==> config.mk <==
export PLATFORM = ihp-sg13g2
export DESIGN_NAME = decoder_scan_ctrl
export DESIGN_NICKNAME = d
export VERILOG_FILES = /design/src/rtl/decoder_scan_ctrl_pkg.sv /design/src/rtl/decoder_scan_ctrl_slot_picker.sv /design/src/rtl/decoder_scan_ctrl.sv
export SDC_FILE = /design/constraint.sdc
export NUM_CORES = 1
export LEC_CHECK = 0
export BUFFER_PORTS_ARGS = -buffer_cell sg13g2_buf_2
export CAP_MARGIN = 20
export CORE_AREA = 30 30 93 96
export CTS_CLUSTER_SIZE = 4
export DETAILED_ROUTE_END_ITERATION = 6
export DIE_AREA = 0 0 123 126
export PLACE_DENSITY_LB_ADDON = 0.08
export SYNTH_ARGS = -nofsm -noshare
export SYNTH_HDL_FRONTEND = slang
export SYNTH_SLANG_ARGS = --single-unit
export TNS_END_PERCENT = 50
==> constraint.sdc <==
create_clock -name clock -period 1.1 [get_ports clock]
set_clock_uncertainty 0.1 [all_clocks]
set_input_delay 0.11 -clock clock [delete_from_list [all_inputs] [get_ports clock]]
set_output_delay 0.11 -clock clock [all_outputs]
set_load 0.05 [all_outputs]
==> src/rtl/decoder_scan_ctrl_pkg.sv <==
// Shared definitions for the decoder scan sequencer: slot geometry, FSM encoding,
// and the dwell/blank counter sizing helper.
package decoder_scan_ctrl_pkg;

  localparam int SLOT_W    = 2;
  localparam int NUM_SLOTS = 1 << SLOT_W;

  typedef enum logic [1:0] {
    ST_IDLE  = 2'b00,
    ST_DRIVE = 2'b01,
    ST_GAP   = 2'b10
  } state_t;

  // Counter only ever holds DIV-1 or BLANK-1, so log2 of the larger bound suffices.
  function automatic int cnt_width(input int div, input int blank);
    int m;
    m = (div > blank) ? div : blank;
    if (m < 2) m = 2;
    return $clog2(m);
  endfunction

endpackage

==> src/rtl/decoder_scan_ctrl_slot_picker.sv <==
// Circular priority search over the line mask: returns the first enabled slot
// at (incl=1) or strictly after (incl=0) the current index, wrapping around.
module slot_picker
  import decoder_scan_ctrl_pkg::*;
(
  input  logic [NUM_SLOTS-1:0] mask,
  input  logic [SLOT_W-1:0]    cur,
  input  logic                 incl,
  output logic [SLOT_W-1:0]    next,
  output logic                 valid
);

  logic [SLOT_W-1:0] base;
  logic [SLOT_W-1:0] cand;

  // Scan farthest-first so the nearest enabled slot is the last write and wins.
  always_comb begin
    base = incl ? cur : cur + SLOT_W'(1);
    cand = '0;
    next = cur;
    for (int k = NUM_SLOTS - 1; k >= 0; k--) begin
      cand = base + SLOT_W'(k);
      if (mask[cand]) next = cand;
    end
    valid = |mask;
  end

endmodule

==> src/rtl/decoder_scan_ctrl.sv <==
// Round-robin scan sequencer for a 2-to-4 decoder: drives select {A,B} and the
// active-low enable with a programmable dwell per slot and optional blanking gap.
module decoder_scan_ctrl
  import decoder_scan_ctrl_pkg::*;
#(
  parameter int DIV   = 4,
  parameter int BLANK = 1
) (
  input  logic                 clock,
  input  logic                 reset_b,
  input  logic                 run,
  input  logic [NUM_SLOTS-1:0] mask,
  output logic                 A,
  output logic                 B,
  output logic                 enable,
  output logic                 slot_done,
  output logic                 busy
);

  localparam int CW         = cnt_width(DIV, BLANK);
  localparam int BLANK_M1_I = (BLANK > 0) ? BLANK - 1 : 0;
  localparam logic [CW-1:0] DIV_M1   = CW'(DIV - 1);
  localparam logic [CW-1:0] BLANK_M1 = CW'(BLANK_M1_I);

  state_t            state, state_n;
  logic [SLOT_W-1:0] idx, idx_n;
  logic [SLOT_W-1:0] sel, sel_n;
  logic [CW-1:0]     cnt, cnt_n;
  logic              en_n, done_n, busy_n;

  logic [SLOT_W-1:0] pick;
  logic              pick_vld;
  logic              pick_incl;

  slot_picker u_pick (
    .mask  (mask),
    .cur   (idx),
    .incl  (pick_incl),
    .next  (pick),
    .valid (pick_vld)
  );

  always_ff @(posedge clock or negedge reset_b) begin
    if (!reset_b) begin
      state     <= ST_IDLE;
      idx       <= '0;
      sel       <= '0;
      cnt       <= '0;
      enable    <= 1'b1;
      slot_done <= 1'b0;
      busy      <= 1'b0;
    end else begin
      state     <= state_n;
      idx       <= idx_n;
      sel       <= sel_n;
      cnt       <= cnt_n;
      enable    <= en_n;
      slot_done <= done_n;
      busy      <= busy_n;
    end
  end

  always_comb begin
    state_n   = state;
    idx_n     = idx;
    sel_n     = sel;
    cnt_n     = cnt;
    en_n      = enable;
    pick_incl = (state == ST_IDLE);
    case (state)
      ST_IDLE: begin
        if (run && pick_vld) begin
          sel_n   = pick;
          idx_n   = pick;
          en_n    = 1'b0;
          cnt_n   = DIV_M1;
          state_n = ST_DRIVE;
        end
      end
      ST_DRIVE: begin
        if (cnt != '0) begin
          cnt_n = cnt - CW'(1);
        end else if (!run || !pick_vld) begin
          // Park on the following slot so a later restart continues the rotation.
          en_n    = 1'b1;
          state_n = ST_IDLE;
          if (pick_vld) idx_n = pick;
        end else if (BLANK == 0) begin
          sel_n = pick;
          idx_n = pick;
          cnt_n = DIV_M1;
        end else begin
          en_n    = 1'b1;
          sel_n   = pick;
          idx_n   = pick;
          cnt_n   = BLANK_M1;
          state_n = ST_GAP;
        end
      end
      ST_GAP: begin
        if (cnt != '0) begin
          cnt_n = cnt - CW'(1);
        end else if (run && pick_vld) begin
          en_n    = 1'b0;
          cnt_n   = DIV_M1;
          state_n = ST_DRIVE;
        end else begin
          state_n = ST_IDLE;
        end
      end
      default: begin
        state_n = ST_IDLE;
        en_n    = 1'b1;
      end
    endcase
    // Registered pulse lands in the cycle where the dwell counter reads zero.
    done_n = (state_n == ST_DRIVE) && (cnt_n == '0);
    busy_n = (state_n != ST_IDLE);
  end

  assign A = sel[1];
  assign B = sel[0];

endmodule

==> metrics.md, run 1 <==
| Metric | Value |
|---|---|
| Synthesis-to-finish area growth | `23.7%` |
| CTS max path bufs | `2` |
| Synthesized cell area | `0.00158 sq mm` |
| Sinks on Clock Net | `11` |
| Crit share post-route | `1.12` |
| Max-fanout violation count | `0` |
| Critical path launch point type | `flop` |
| Core Util, Final | `0.489` |
| Core footprint | `0.00401 sq mm` |
| Path type of the worst setup path | `reg2reg` |
| Failing checks | `negative setup slack` |
| Min cycle time layout | `1.24 ns` |
| MaxCap Viol Count | `0` |
| Vias in the first global route | `just over 900` |
| Cell area power density | `about 1300 mW/mm^2` |
| Cell variety after synth | `27` |
| HPWL Detailed | `2.69 mm` |
| Clk Tree Root Cell | `buf_2` |
| Final worst slack | `-0.136 ns` |
| Wire per inst | `~21 microns` |
| Critical Path Source | `idx[0]` |
| Post-Syn Instances | `around 110` |
| Crit-path max FO | `7` |
| Syn_area_per_cell | `roughly 15 sq um` |
| DR pass1 iterations | `4` |
| DP Cell Count | `roughly 150` |
| Seq cells post-synth | `11` |
| DR vias/cell | `approximately 5.8` |
| Reg-to-Reg Start | `idx[0]` |
| Status | `complete, but fails checks` |
| Sequential element share of the synthesized area | `0.340` |
| Die width | `123 microns` |
| ANT nets after route | `0` |
| Syn_nets | `roughly 110` |
| Num rows | `17` |
| Antenna cells | `0` |
| Clock transition at path regs | `0.06 ns` |
| Final Instance Area | `around 0.0020 sq mm` |
| I/O Buffers | `11` |
| Starting density of the core | `0.395` |
| Cell count of the worst reg-to-reg path | `7` |
| Worst Hold Class | `in2async` |
| Largest net degree at the start of global routing | `9` |
| H-tree level count | `1` |
| CTS Buf Count | `3` |
| Worst-Margin Slew | `between 0.15 and 0.2 ns` |
| Layout net count | `162` |
| First-pass GRT wire length | `roughly 5.3 mm` |
| Final-report hold violation count | `0` |
| Hold Worst Slack | `between 0.07 and 0.08 ns` |
| Main synth FF type | `dfrbpq_1` |
| GRT Resource Usage Total | `0.0300` |
| Metal2 WL | `approximately 1.8 mm` |
| CP Data Required Time | `between 1 and 1.5 ns` |
| Syn. warnings | `1` |
| P_leak | `about 140 nW` |
| Detailed Route WL | `between 3 and 4 mm` |
| Kind of end point of the critical path | `flop` |
| Initial DRC count | `between 60 and 70` |
| Max Freq | `about 810 MHz` |
| RR Endpoint | `sel[0]` |
| Share of layout cells above drive strength 1 | `0.208` |
| DRC violations left | `0` |
| Worst slack at placement | `-0.200 ns` |
| Setup TNS | `-0.478 ns` |
| Tap cells | `0` |
| Fin. max-slew vios | `0` |
| VDD IR max | `just under 0.007 V` |
| Worst EP arrival | `between 1 and 1.5 ns` |
| Die area | `0.0155 sq mm` |
| Placed Area | `0.00188 sq mm` |
| Final setup violating endpoints | `4` |
| Vias | `900` |
| RSZ-0062 raised after global routing | `yes` |
| Metal3 wire len | `about 1.4 mm` |
| Overall power | `about 2.5 mW` |
| FF-to-FF setup slack | `-0.14 ns` |
| Worst skew pair latency | `roughly 0.16 ns` |
| Initial antenna violation count | `0` |
| GR Overflow Total | `0` |
| # fillers | `roughly 250` |
| Layout Cells excl Fill | `154` |
| Boundary Pins | `12` |
| Die H | `about 130 microns` |
| Slew HR | `0.922` |
| Final GP Congestion | `slightly below 0.5` |
| DR WL Metal4 | `57 microns` |
| TritonCTS clock tree | `built` |
kinds of logic after synthesis:
family / count (synthesis) / synth area share
buffers and inverters: 16 / 0.0939
and+or+nand+nor: 39 / 0.223
DFF: 11 / 0.340
muxes: 9 / 0.132
AOI/OAI and AO/OA: 31 / 0.211
area by class of cell:
class,count,area [sq um],area share
clock buffers,3,27.2,0.0139
clock inverters,1,5.44,0.00278
inverters,8,43.5,0.0222
multi-input cells,79,907,0.463
flip-flops and latches,11,543,0.277
repair buffers,52,434,0.221
layout by cell type (no fill, tap or decap), types with 5 or more instances in the layout:
cell type and instances:
a221oi_1 7, nor2_1 10, nor2b_1 5, a21oi_1 11
dfrbpq_1 9, buf_1 32, o21ai_1 8, buf_2 21
inv_1 9
routing by layer:
layer | track usage | vias to the layer above | share of wire
Metal5 | 0 | - | 0
Metal3 | 0.0475 | 20 | 0.43
Metal2 | 0.0762 | 394 | 0.55
Metal1 | - | 486 | -
Metal4 | 0 | 0 | 0.018
sequential cells by signal, indices dropped and copies added, names as in the netlist:
name / cells
cnt: 2
idx: 2
sel: 2
state: 2
busy: 1
enable: 1
slot_done: 1
worst max-delay path, cell delays in order, from the launching register on:
cell and delay, ns:
dfrbpq_2 0.25, buf_2 0.11, nor2b_1 0.11, a21oi_1 0.09
mux4_1 0.19, a221oi_1 0.09, a21oi_1 0.07, mux2_1 0.12
worst max-delay path by stage:
stage / endpoint / slack, ns / cells past startpoint
2_1_floorplan: sel[0] / -0.12 / 7
3_3_place_gp: idx[0] / -0.17 / 6
3_5_place_dp: idx[0] / -0.20 / 6
4_1_cts: idx[0] / -0.14 / 6
5_1_grt: sel[0] / -0.24 / 8
6_report: sel[0] / -0.14 / 7
report_power, final:
| part | switching (mW) | internal (mW) | total (mW) |
|---|---|---|---|
| Clock | 0.0806 | 0.0572 | 0.138 |
| Sequential | 0.0896 | 0.825 | 0.915 |
| Combinational | 0.765 | 0.712 | 1.48 |
| Total | 0.935 | 1.59 | 2.53 |
Yosys cell counts, types with 4 or more instances:
| cell type | n | area share |
|---|---|---|
| nor2b_1 | 5 | 0.029 |
| mux2_1 | 4 | 0.046 |
| dfrbpq_1 | 11 | 0.34 |
| nor2_1 | 10 | 0.046 |
| o21ai_1 | 8 | 0.046 |
| a221oi_1 | 7 | 0.064 |
| buf_2 | 4 | 0.023 |
| inv_1 | 8 | 0.027 |
| nor3_1 | 4 | 0.023 |
| nand2_1 | 4 | 0.018 |
| a21oi_1 | 11 | 0.063 |
what timing repair did:
item	4_1_cts	5_1_grt
hold buffers	0	0
pin swaps	2	1
setup buffers	2	0
hold endpoints to repair	0	0
setup endpoints to repair	5	6
resized for setup	4	3
Power figures use the tool's default switching activity.
==> inputs of run 2 (changes only) <==
Settings changed: SETUP_SLACK_MARGIN from default to 0.4.
==> run 2 against run 1 <==
  * The flow still finishes with violations (negative setup slack)
  * Final area grew 20%
  * Routed wire length rose by 17%
  * Critical endpoint is now idx[0]
  * Fmax decreased by 4.7%
  * Sequential cell count is the same
  * Die area unchanged
==> metrics.md, run 2 (same netlist as run 1, synthesis figures left out) <==
| Metric | Value |
|---|---|
| Final-report hold violation count | `0 (unchanged)` |
| Worst skew pair latency | `0.17 ns (was 0.16 ns)` |
| Crit-path max FO | `6 (was 7)` |
| RSZ-0062 raised after global routing | `yes (unchanged)` |
| Sinks on Clock Net | `11 (unchanged)` |
| Cell area power density | `1300 mW/mm^2 (was 1290 mW/mm^2)` |
| Fin. max-slew vios | `0 (unchanged)` |
| Share of layout cells above drive strength 1 | `0.373 (was 0.208)` |
| Vias in the first global route | `924 (was 910)` |
| Crit share post-route | `1.18 (was 1.12)` |
| FF-to-FF setup slack | `-0.20 ns (was -0.14 ns)` |
| Wire per inst | `24.0 microns (was 21.1 microns)` |
| Switching Fraction | `0.358 (was 0.370)` |
| Failing checks | `negative setup slack (unchanged)` |
| Antenna cells | `0 (unchanged)` |
| Die width | `123 microns (unchanged)` |
| P_sw | `1.09 mW (was 935 uW)` |
| HPWL Detailed | `2.68 mm (was 2.69 mm)` |
| Placed Area | `0.00189 sq mm (was 0.00188 sq mm)` |
| Initial antenna violation count | `0 (unchanged)` |
| Initial DRC count | `44 (was 64)` |
| Final Instance Area | `0.00235 sq mm (was 0.00196 sq mm)` |
| Detailed Route WL | `3.79 mm (was 3.25 mm)` |
| TritonCTS clock tree | `built (unchanged)` |
| Max Freq | `771 MHz (was 809 MHz)` |
| P_leak | `124 nW (was 136 nW)` |
| Clk Tree Root Cell | `buf_2 (unchanged)` |
| CTS max path bufs | `2 (unchanged)` |
| Clock power frac | `0.050 (was 0.055)` |
| MaxCap Viol Count | `0 (unchanged)` |
| First-pass GRT wire length | `5.73 mm (was 5.32 mm)` |
| Vias | `945 (was 900)` |
| Core Util, Final | `0.586 (was 0.489)` |
| Reg-to-Reg Start | `idx[0] (unchanged)` |
| Kind of end point of the critical path | `flop (unchanged)` |
| Slowest CP cell | `dfrbpq_2 (unchanged)` |
| Final GP Congestion | `0.484 (was 0.482)` |
| Final worst slack | `-0.197 ns (was -0.136 ns)` |
| Cell count of the worst reg-to-reg path | `7 (unchanged)` |
| DR pass1 iterations | `4 (unchanged)` |
| Most frequent cells in the layout | `buf_1, buf_2, buf_8 (was buf_1, buf_2, a21oi_1)` |
| Die H | `126 microns (unchanged)` |
| Worst Hold Class | `in2async (unchanged)` |
| Min cycle time layout | `1.30 ns (was 1.24 ns)` |
| Seq pwr share | `0.310 (was 0.362)` |
| Overall power | `3.06 mW (was 2.53 mW)` |
| Worst-Margin Slew | `0.213 ns (was 0.196 ns)` |
| DRC violations left | `0 (unchanged)` |
| I/O Buffers | `11 (unchanged)` |
| GR Overflow Total | `0 (unchanged)` |
| Starting density of the core | `0.395 (unchanged)` |
| Gate power share | `0.640 (was 0.584)` |
| Critical path launch point type | `flop (unchanged)` |
| Cell Chain, Critical Path | `buf_1 -> mux2_1 -> mux4_1 -> nand2_1 -> a221oi_1 -> a21oi_1 -> mux2_1 (was buf_2 -> nor2b_1 -> a21oi_1 -> mux4_1 -> a221oi_1 -> a21oi_1 -> mux2_1)` |
| Hold-fix buffers, CTS | `0 (unchanged)` |
| Status | `complete, but fails checks (unchanged)` |
| Slew HR | `0.915 (was 0.922)` |
| Final setup violating endpoints | `4 (unchanged)` |
| Crit path top cell by count | `mux2_1 (was a21oi_1)` |
| Die area | `0.0155 sq mm (unchanged)` |
| Worst EP arrival | `1.25 ns (was 1.19 ns)` |
| Largest net degree at the start of global routing | `9 (unchanged)` |
| Layout net count | `166 (was 162)` |
| GRT Resource Usage Total | `0.0322 (was 0.0300)` |
| ANT nets after route | `0 (unchanged)` |
| Synthesis-to-finish area growth | `48.3% (was 23.7%)` |
| CP Data Required Time | `1.05 ns (about the same)` |
| DR vias/cell | `5.98 (was 5.84)` |
| Commonest non-fill, non-tap cell in the layout | `buf_1 (unchanged)` |
| Boundary Pins | `12 (unchanged)` |
| VDD IR max | `0.0107 V (was 0.00684 V)` |
| Clock transition at path regs | `0.08 ns (was 0.06 ns)` |
| Max-fanout violation count | `0 (unchanged)` |
| Hold Worst Slack | `0.0634 ns (was 0.0755 ns)` |
| CTS Buf Count | `3 (unchanged)` |
| Core footprint | `0.00401 sq mm (unchanged)` |
| Internal | `1.96 mW (was 1.59 mW)` |
| RR Endpoint | `idx[0] (was sel[0])` |
| Tap cells | `0 (unchanged)` |
| Path type of the worst setup path | `reg2reg (unchanged)` |
| Largest stage delay, worst path | `0.24 ns (was 0.25 ns)` |
| H-tree level count | `1 (unchanged)` |
| Num rows | `17 (unchanged)` |
## run 2: changes by cell type in the layout (fill, tap and decap cells not counted), sizes merged
cell	change
buf	+4
## run 2: metal layers
layer | wire length [microns] | share of wire | vias to the layer above | GRT usage
Metal1 | - | - | 493 | -
Metal2 | 2140 | 0.56 | 425 | 0.0878
Metal3 | 1530 | 0.40 | 27 | 0.0464
Metal4 | 128 | 0.034 | 0 | 0
Metal5 | 0 | 0 | - | 0
## run 2: worst max-delay path, delay by kind of cell (launching register included)
| kind | cells | cell delay (ns) |
|---|---|---|
| buffers and inverters | 1 | 0.10 |
| and+or+nand+nor | 1 | 0.05 |
| AOI/OAI and AO/OA | 2 | 0.19 |
| muxes | 3 | 0.50 |
| DFF | 1 | 0.24 |
## run 2: through the flow
stage,worst slack (ns),cells,setup TNS (ns)
floorplan,-0.116,106,-0.236
global route,-0.271,158,-0.956
detailed placement,-0.233,146,-0.918
global placement,-0.229,146,-0.837
finish,-0.197,158,-0.650
CTS,-0.142,156,-0.516
## run 2: what timing repair did
action / CTS / global route
hold endpoints to repair: 0 / 0
setup endpoints to repair: 16 / 16
gates resized for setup: 45 / 17
setup buffers: 6 / 2
pin swaps: 8 / 8
## run 2: how the worst max path moves through the flow
stage / from / end / slack (ns) / cells past startpoint
final: idx[0] / idx[0] / -0.20 / 7
after detailed placement: idx[0] / idx[1] / -0.23 / 7
after CTS: idx[0] / idx[1] / -0.14 / 7
after global routing: idx[0] / idx[0] / -0.27 / 7
after global placement: idx[0] / idx[1] / -0.23 / 7
after floorplan: state[0] / sel[0] / -0.12 / 7
## run 2: final cells by class
| cell class | count | area (sq um) |
|---|---|---|
| Fill cell | 218 | 1660 |
| Multi-Input combinational cell | 79 | 973 |
| Timing Repair Buffer | 56 | 740 |
| Sequential cell | 11 | 546 |
| Inverter | 8 | 58.1 |
| Clock buffer | 3 | 27.2 |
| Clock inverter | 1 | 5.44 |
## run 2: power groups by stage
stage                     registers (mW)  logic (mW)  clock network, mW
after global placement             0.934        1.40                  0
after floorplan                    0.993        1.02                  0
after CTS                          0.942        1.82              0.157
after global routing               0.957        2.10              0.173
after detailed placement           0.934        1.40                  0
final                              0.947        1.96              0.152
==> inputs of run 3 (changes only) <==
Settings changed: SKIP_LAST_GASP from default to 1.
==> run 3 against run 2 <==
  * Combinational power shrank 15%
  * Register-to-register slack gained 0.05 ns
  * Fmax grew 3.9%
  * Global-route usage is essentially flat
  * Critical endpoint unchanged
  * Final area shrank 11%
  * The flow still finishes with violations (negative setup slack)
==> metrics.md, run 3 (same netlist as run 1, synthesis figures left out) <==
| Metric | Value |
|---|---|
| Wire per inst | `23.2 microns (was 24.0 microns)` |
| Worst slack at placement | `-0.233 ns (unchanged)` |
| Die H | `126 microns (unchanged)` |
| HPWL Detailed | `2.68 mm (unchanged)` |
| Placed Area | `0.00189 sq mm (unchanged)` |
| Die width | `123 microns (unchanged)` |
| Most frequent cells in the layout | `buf_1, buf_2, a21oi_1 (was buf_1, buf_2, buf_8)` |
| RSZ-0062 raised after global routing | `yes (unchanged)` |
| DR pass1 iterations | `4 (unchanged)` |
| Worst EP arrival | `1.20 ns (was 1.25 ns)` |
| Num rows | `17 (unchanged)` |
| Sinks on Clock Net | `11 (unchanged)` |
| Vias in the first global route | `917 (was 924)` |
| Layout net count | `164 (was 166)` |
| I/O Buffers | `11 (unchanged)` |
| Initial antenna violation count | `0 (unchanged)` |
| Detailed Route WL | `3.61 mm (was 3.79 mm)` |
| Die area | `0.0155 sq mm (unchanged)` |
| CP Data Required Time | `1.05 ns (about the same)` |
| Final-report hold violation count | `0 (unchanged)` |
| Kind of end point of the critical path | `flop (unchanged)` |
| Worst-Margin Slew | `0.199 ns (was 0.213 ns)` |
| First-pass GRT wire length | `5.67 mm (was 5.73 mm)` |
| Clock transition at path regs | `0.08 ns (about the same)` |
| Crit-path max FO | `6 (unchanged)` |
| Final GP Congestion | `0.484 (unchanged)` |
| Starting density of the core | `0.395 (unchanged)` |
| Largest net degree at the start of global routing | `9 (unchanged)` |
| Fin. max-slew vios | `0 (unchanged)` |
| Largest stage delay, worst path | `0.24 ns (about the same)` |
| MaxCap Viol Count | `0 (unchanged)` |
| CTS max path bufs | `2 (unchanged)` |
| Crit share post-route | `1.13 (was 1.18)` |
| Max Freq | `801 MHz (was 771 MHz)` |
| CTS Buf Count | `3 (unchanged)` |
| GRT Resource Usage Total | `0.0318 (was 0.0322)` |
| Core footprint | `0.00401 sq mm (unchanged)` |
| Layout Cells excl Fill | `156 (was 158)` |
| VDD IR max | `0.0110 V (was 0.0107 V)` |
| Synthesis-to-finish area growth | `32.2% (was 48.3%)` |
| ANT nets after route | `0 (unchanged)` |
| Failing checks | `negative setup slack (unchanged)` |
| Max-fanout violation count | `0 (unchanged)` |
| Worst Hold Class | `in2async (unchanged)` |
| Status | `complete, but fails checks (unchanged)` |
| Min cycle time layout | `1.25 ns (was 1.30 ns)` |
| Commonest non-fill, non-tap cell in the layout | `buf_1 (unchanged)` |
| H-tree level count | `1 (unchanged)` |
| TritonCTS clock tree | `built (unchanged)` |
| Final Instance Area | `0.00209 sq mm (was 0.00235 sq mm)` |
| DR vias/cell | `5.83 (was 5.98)` |
| Hold Worst Slack | `0.0694 ns (was 0.0634 ns)` |
| Clk Tree Root Cell | `buf_2 (unchanged)` |
| Share of layout cells above drive strength 1 | `0.301 (was 0.373)` |
| Tap cells | `0 (unchanged)` |
| Worst skew pair latency | `0.17 ns (about the same)` |
| Final setup violating endpoints | `4 (unchanged)` |
| Vias | `909 (was 945)` |
| Cell area power density | `1310 mW/mm^2 (was 1300 mW/mm^2)` |
| # fillers | `241 (was 218)` |
| Boundary Pins | `12 (unchanged)` |
| Path type of the worst setup path | `reg2reg (unchanged)` |
| Cell Chain, Critical Path | `mux2_2 -> mux4_1 -> nand2_1 -> a221oi_1 -> a21oi_1 -> mux2_1 (was buf_1 -> mux2_1 -> mux4_1 -> nand2_1 -> a221oi_1 -> a21oi_1 -> mux2_1)` |
| Slowest CP cell | `dfrbpq_2 (unchanged)` |
| Final worst slack | `-0.148 ns (was -0.197 ns)` |
| DP Cell Count | `146 (unchanged)` |
| Critical path launch point type | `flop (unchanged)` |
| Initial DRC count | `46 (was 44)` |
| P_leak | `131 nW (was 124 nW)` |
| Core Util, Final | `0.522 (was 0.586)` |
| GR Overflow Total | `0 (unchanged)` |
| DRC violations left | `0 (unchanged)` |
| Antenna cells | `0 (unchanged)` |
| Slew HR | `0.921 (was 0.915)` |
## run 3: changes by cell type in the layout (fill, tap and decap cells not counted), sizes merged
cell and change:
buf -2
## run 3: layer usage
| layer | global-route usage | routed length, microns | share of wire |
|---|---|---|---|
| Metal5 | 0 | 0 | 0 |
| Metal3 | 0.0457 | 1430 | 0.40 |
| Metal4 | 0 | 78 | 0.022 |
| Metal2 | 0.0869 | 2100 | 0.58 |
## run 3: path summary, 6_finish.rpt
kind | to | slack (ns) | depth (start not counted) | start
max in group asynchronous | idx[0] | 0.59 | 2 | reset_b
min in group clock | state[1] | 0.15 | 4 | run
hold / removal | state[1] | 0.07 | 1 | reset_b
setup reg to reg | idx[0] | -0.15 | 6 | idx[0]
setup / recovery | idx[0] | -0.15 | 6 | idx[0]
hold reg to reg | sel[1] | 0.20 | 2 | sel[1]
## run 3: repair_timing
action	CTS	global route
setup buffers	6	0
pin swaps	3	4
hold buffers	0	0
resized for setup	22	9
setup endpoints to repair	16	16
## run 3: area by class of cell
type / count / area (sq um) / area share
Clock buffer: 3 / 27.2 / 0.0130
Multi-Input combinational cell: 79 / 945 / 0.451
Clock inverter: 1 / 5.44 / 0.00260
Inverter: 8 / 56.2 / 0.0269
Timing Repair Buffer: 54 / 515 / 0.246
Sequential cell: 11 / 544 / 0.260
## run 3: power breakdown
part | total (mW) | switching (mW) | internal (mW)
logic | 1.67 | 0.835 | 0.836
registers | 0.929 | 0.101 | 0.828
clock network | 0.147 | 0.0897 | 0.0575
## run 3: critical path: cells and delay by family, from the launching register on
kind             cells  cell delay (ns)
AO/OA/AOI/OAI        2             0.19
flip-flops           1             0.24
multiplexers         3             0.56
AND/OR/NAND/NOR      1             0.05
## run 3: stage by stage
stage	power, mW	TNS [ns]
after floorplan	2.01	-0.236
after global placement	2.33	-0.837
after detailed placement	2.34	-0.918
after CTS	2.69	-0.519
after global routing	2.92	-0.868
final	2.75	-0.537
